--- src/rtl/interrupt_controller.sv ---
// Seven-level prioritised interrupt controller with per-source synchronisers,
// a level/edge enable mask, a pending status register and an IACK handshake FSM.
module interrupt_controller #(
  parameter int         SYNC_STAGES = 2,          // at least 2
  parameter logic [6:0] EDGE_MASK   = 7'b0000000
) (
  input  logic       clock,
  input  logic       n_reset,
  input  logic [6:0] irq_n,
  input  logic       as,
  input  logic [2:0] fc,
  input  logic [3:0] addr_space,
  input  logic [2:0] iack_level,
  input  logic       reg_cs,
  input  logic       reg_sel,
  input  logic       write,
  input  logic [7:0] data_in,
  output logic [7:0] data_out,
  output logic [2:0] n_ipl,
  output logic       n_avec,
  output logic       spurious
);

  typedef enum logic [1:0] {IDLE, ACK, WAIT_END} state_t;

  state_t                        state_reg, state_next;
  logic [SYNC_STAGES-1:0][6:0]   sync_reg;
  logic [6:0]                    irq_s;
  logic [6:0]                    mask_reg;
  logic [6:0]                    pending;
  logic [7:0]                    pending_ext;
  logic [2:0]                    level_top;
  logic [2:0]                    n_ipl_reg;
  logic [2:0]                    ack_level_reg;
  logic                          iack_dec;
  logic                          ack_take;
  logic                          ack_hit;
  logic                          mask_wr;
  logic                          busy;
  logic                          unused_bit;

  assign unused_bit = data_in[0];

  // Raw pins only ever reach the first synchroniser stage.
  always_ff @(posedge clock or negedge n_reset) begin
    if (!n_reset) sync_reg <= '1;
    else          sync_reg <= {sync_reg[SYNC_STAGES-2:0], irq_n};
  end

  assign irq_s = sync_reg[SYNC_STAGES-1];

  assign mask_wr     = reg_cs & write & ~reg_sel;
  assign iack_dec    = as && (fc == 3'b111) && (addr_space == 4'hF);
  assign ack_take    = (state_reg == IDLE) && iack_dec;
  assign pending_ext = {pending, 1'b0};
  // Level 0 indexes the constant zero bit, so it always resolves as spurious.
  assign ack_hit     = ack_take && pending_ext[iack_level];

  always_ff @(posedge clock or negedge n_reset) begin
    if (!n_reset)     mask_reg <= 7'h00;
    else if (mask_wr) mask_reg <= data_in[7:1];
  end

  generate
    for (genvar gi = 0; gi < 7; gi++) begin : g_src
      if (EDGE_MASK[gi]) begin : g_edge
        logic prev_reg;
        logic latch_reg;
        logic edge_set;
        logic edge_clr;

        assign edge_set = prev_reg & ~irq_s[gi] & mask_reg[gi];
        assign edge_clr = (ack_hit && (iack_level == 3'(gi + 1))) ||
                          (mask_wr && !data_in[gi + 1]);

        // Set has priority so an edge coinciding with its acknowledge is kept.
        always_ff @(posedge clock or negedge n_reset) begin
          if (!n_reset) begin
            prev_reg  <= 1'b1;
            latch_reg <= 1'b0;
          end else begin
            prev_reg <= irq_s[gi];
            if (edge_set)      latch_reg <= 1'b1;
            else if (edge_clr) latch_reg <= 1'b0;
          end
        end

        assign pending[gi] = latch_reg;
      end else begin : g_level
        assign pending[gi] = ~irq_s[gi] & mask_reg[gi];
      end
    end
  endgenerate

  always_comb begin
    level_top = 3'd0;
    for (int i = 0; i < 7; i++) begin
      if (pending[i]) level_top = 3'(i + 1);
    end
  end

  always_comb begin
    state_next = state_reg;
    case (state_reg)
      IDLE:     if (iack_dec) state_next = ACK;
      ACK:      state_next = WAIT_END;
      WAIT_END: if (!as) state_next = IDLE;
      default:  state_next = IDLE;
    endcase
  end

  always_ff @(posedge clock or negedge n_reset) begin
    if (!n_reset) begin
      state_reg     <= IDLE;
      ack_level_reg <= 3'd0;
      n_ipl_reg     <= 3'b111;
    end else begin
      state_reg <= state_next;
      // Holds the acknowledged level, or zero when the acknowledge is spurious.
      if (ack_take) ack_level_reg <= ack_hit ? iack_level : 3'd0;
      if (state_reg == IDLE) n_ipl_reg <= ~level_top;
    end
  end

  assign busy     = (state_reg != IDLE);
  assign n_avec   = ~(busy && (ack_level_reg != 3'd0));
  assign spurious = busy && (ack_level_reg == 3'd0);
  assign n_ipl    = n_ipl_reg;

  always_comb begin
    data_out = 8'h00;
    if (reg_cs) data_out = reg_sel ? {pending, 1'b0} : {mask_reg, 1'b0};
  end

endmodule

--- config.mk ---
export PLATFORM = ihp-sg13g2
export DESIGN_NAME = interrupt_controller
export DESIGN_NICKNAME = d
export VERILOG_FILES = /design/src/rtl/interrupt_controller.sv
export SDC_FILE = /design/constraint.sdc
export NUM_CORES = 1
export LEC_CHECK = 0
export BUFFER_PORTS_ARGS = -buffer_cell sg13g2_buf_2
export CAP_MARGIN = 20
export CORE_MARGIN = 25
export CORE_UTILIZATION = 55
export DETAILED_ROUTE_END_ITERATION = 16
export HOLD_SLACK_MARGIN = 0.03
export PLACE_DENSITY_LB_ADDON = 0.08
export SYNTH_ARGS = -nofsm -noshare
export SYNTH_HDL_FRONTEND = slang
export SYNTH_SLANG_ARGS = --single-unit
--- constraint.sdc ---
create_clock -name clock -period 2.2 [get_ports clock]
set_input_delay 0.11 -clock clock [delete_from_list [all_inputs] [get_ports clock]]
set_output_delay 0.11 -clock clock [all_outputs]
set_load 0.01 [all_outputs]
==> metrics.txt <==
outcome=completed; Crit-path slowest cell=or3_1; CP startpoint kind=register; worst clock skew=0.00786 ns; core area=0.00389 mm²; Final Slew Violations=0; nature of the critical path endpoint=register; minimum clock period=0.974 ns; wire length per cell=23.3 µm; Yosys Warn Count=1; Comb pwr share=0.119; WP data required=2.29 ns; min-delay src=iack_level[2]; CTS buffer count=9; RSZ-0062 raised after global routing=no; leakage power=81.9 nW; synthesized flop and latch total=29; global-route wire length before repair=6830 µm; CP Buf/Inv Count=0; largest net degree at the start of global routing=9; Overflow after GRT=0; Clk Tree Root Cell=buf_2; antenna-violating nets left=0; share of cells above drive strength 1=0.270; PwrDens=382 mW/mm²; worst vdd ir=5.63 mV; Synth Instances=126; CTS tree=built; Netlist Area Pre-Place=0.00234 mm²; Mean Syn Cell Area=18.6 µm²; WHS=0.0789 ns; GP Congestion=0.556; max-fanout violation count=0; die height=115 µm; Sink Count=29; synth cell count leaders=dfrbpq_1, inv_1, nand2_1, a21oi_1, mux2_1; post-CTS setup buffer count=0; worst-path maximum fanout=6; Cell Int Power=0.915 mW; area leader, netlist=dfrbpq_1; Final Core Density=0.746; Ant. Diodes=0; endpoints failing hold=0; Starting Density=0.601; Worst slew margin=0.840; DR vias=985; reg-to-reg critical path startpoint=state_reg[0]; placed inst area=0.00269 mm²; top cells by area, synth=dfrbpq_1, mux2_1, nand2_1; worst hold path type=in2reg; crit path cell chain=or2_1 > or3_1 > a21o_1 > o21ai_1; Tapcells=0; worst setup path start=state_reg[0]; die area=0.0133 mm²; nets=215; Max Clk Rate=1.03 GHz; Final Cycle Share=0.443; Most used DFF post-synth=dfrbpq_1; num rows=16; WL final=4310 µm; filler cell count=168; Critical Path Max Stage Delay=0.24 ns; TNS Setup=0 ns; initial antenna violation count=0; Distinct cells, synth=22; DRT Pass-1 Iters=4; Total GRT Usage=0.0470; Worst-Margin Slew=0.400 ns; Remaining DRCs=0; vias in the first global route=1077; CP Class=reg2reg; Final Worst Setup Slack=1.23 ns; final setup vio count=0; Clock Path Buffers=2; H-tree depth=3; Seq pwr share=0.702; Sw Pwr=0.194 mW; Die W=115 µm; DP Worst Slack=1.25 ns; PortBufs=41; Critical Path AT=1.06 ns; critical path's top delay family=simple AND/OR/NAND/NOR gates; Sw Share=0.175; DRT iter0 DRCs=73; latest clock arrival within the worst-skew pair=0.22 ns; io pins=44; vias per cell=5.32; syn nets=157; clock power share=0.178; Worst-path clk slew=0.05 ns; top-count cell post-synth=dfrbpq_1; DP HPWL=3490 µm; Layout area overhead=24.0%; Synth top area share=0.607; sequential share of the synthesized area=0.607; MaxCap Viol Count=0; final instance area=0.00290 mm²
routing by layer:
metal	share of wire	track usage	vias up	routed length (µm)
Metal5	0	0	-	0
Metal4	0.013	0	0	55
Metal3	0.48	0.0786	12	2060
Metal2	0.51	0.113	423	2190
Metal1	-	-	550	-
layout by cell type (no fill, tap or decap), types with 2 or more instances in the layout:
cell and count:
mux2_1 9, nor4_1 2, and2_1 8, nor2_1 4, a22oi_1 4, or2_1 2
dfrbpq_1 29, nor3_1 2, nor2b_1 2, buf_1 4, dlygate4sd3_1 7, nand4_1 3
inv_1 22, o21ai_1 7, nand2_1 15, a21oi_1 9, buf_2 50
worst reg2reg max path, stage delays in order, from the launching register on:
cell and delay (ns):
dfrbpq_1 0.21, or2_1 0.17, or3_1 0.24, a21o_1 0.14
o21ai_1 0.08
cell families (layout without fill, tap and decap cells):
logic type | Yosys count | count (layout) | synth area share
other cells | 1 | 1 | 0.00310
mux | 10 | 10 | 0.0861
simple gates | 41 | 41 | 0.151
buf+inv | 24 | 83 | 0.0659
compound gates | 21 | 21 | 0.0861
flops | 29 | 29 | 0.607
area by class of cell:
class | count | area [µm²] | area share
flip-flops and latches | 29 | 1420 | 0.490
multi-input cells | 72 | 757 | 0.261
repair buffers | 52 | 515 | 0.178
inverters | 19 | 103 | 0.0356
clock buffers | 9 | 81.6 | 0.0281
clock inverters | 3 | 16.3 | 0.00563
tie cells | 1 | 7.26 | 0.00250
repair_timing:
action,in CTS,in global routing
gates resized for setup,0,0
setup endpoints to repair,0,0
hold buffers,7,0
hold endpoints to repair,7,0
path summary, 6_finish.rpt:
| kind | end | depth (start not counted) | slack (ns) |
|---|---|---|---|
| worst max-delay path | ack_level_reg[1] | 4 | 1.23 |
| worst min-delay path | ack_level_reg[2] | 3 | 0.08 |
| worst max register to register | ack_level_reg[1] | 4 | 1.23 |
| worst min register to register | irq_s[2] | 0 | 0.19 |
| max in group asynchronous | ack_level_reg[2] | 3 | 1.62 |
| min in group asynchronous | sync_reg[1] | 1 | 0.10 |
power groups by stage:
stage | logic [mW] | registers (mW) | clock network (mW)
3_5_place_dp | 0.126 | 0.789 | 0
2_1_floorplan | 0.0684 | 0.782 | 0
6_report | 0.132 | 0.779 | 0.198
5_1_grt | 0.149 | 0.783 | 0.227
3_3_place_gp | 0.122 | 0.787 | 0
4_1_cts | 0.134 | 0.780 | 0.202
through the flow:
stage	cells	total power, mW
6_report	185	1.11
5_1_grt	185	1.16
3_5_place_dp	166	0.915
2_1_floorplan	126	0.851
4_1_cts	185	1.12
3_3_place_gp	166	0.908
Power figures use the tool's default switching activity.
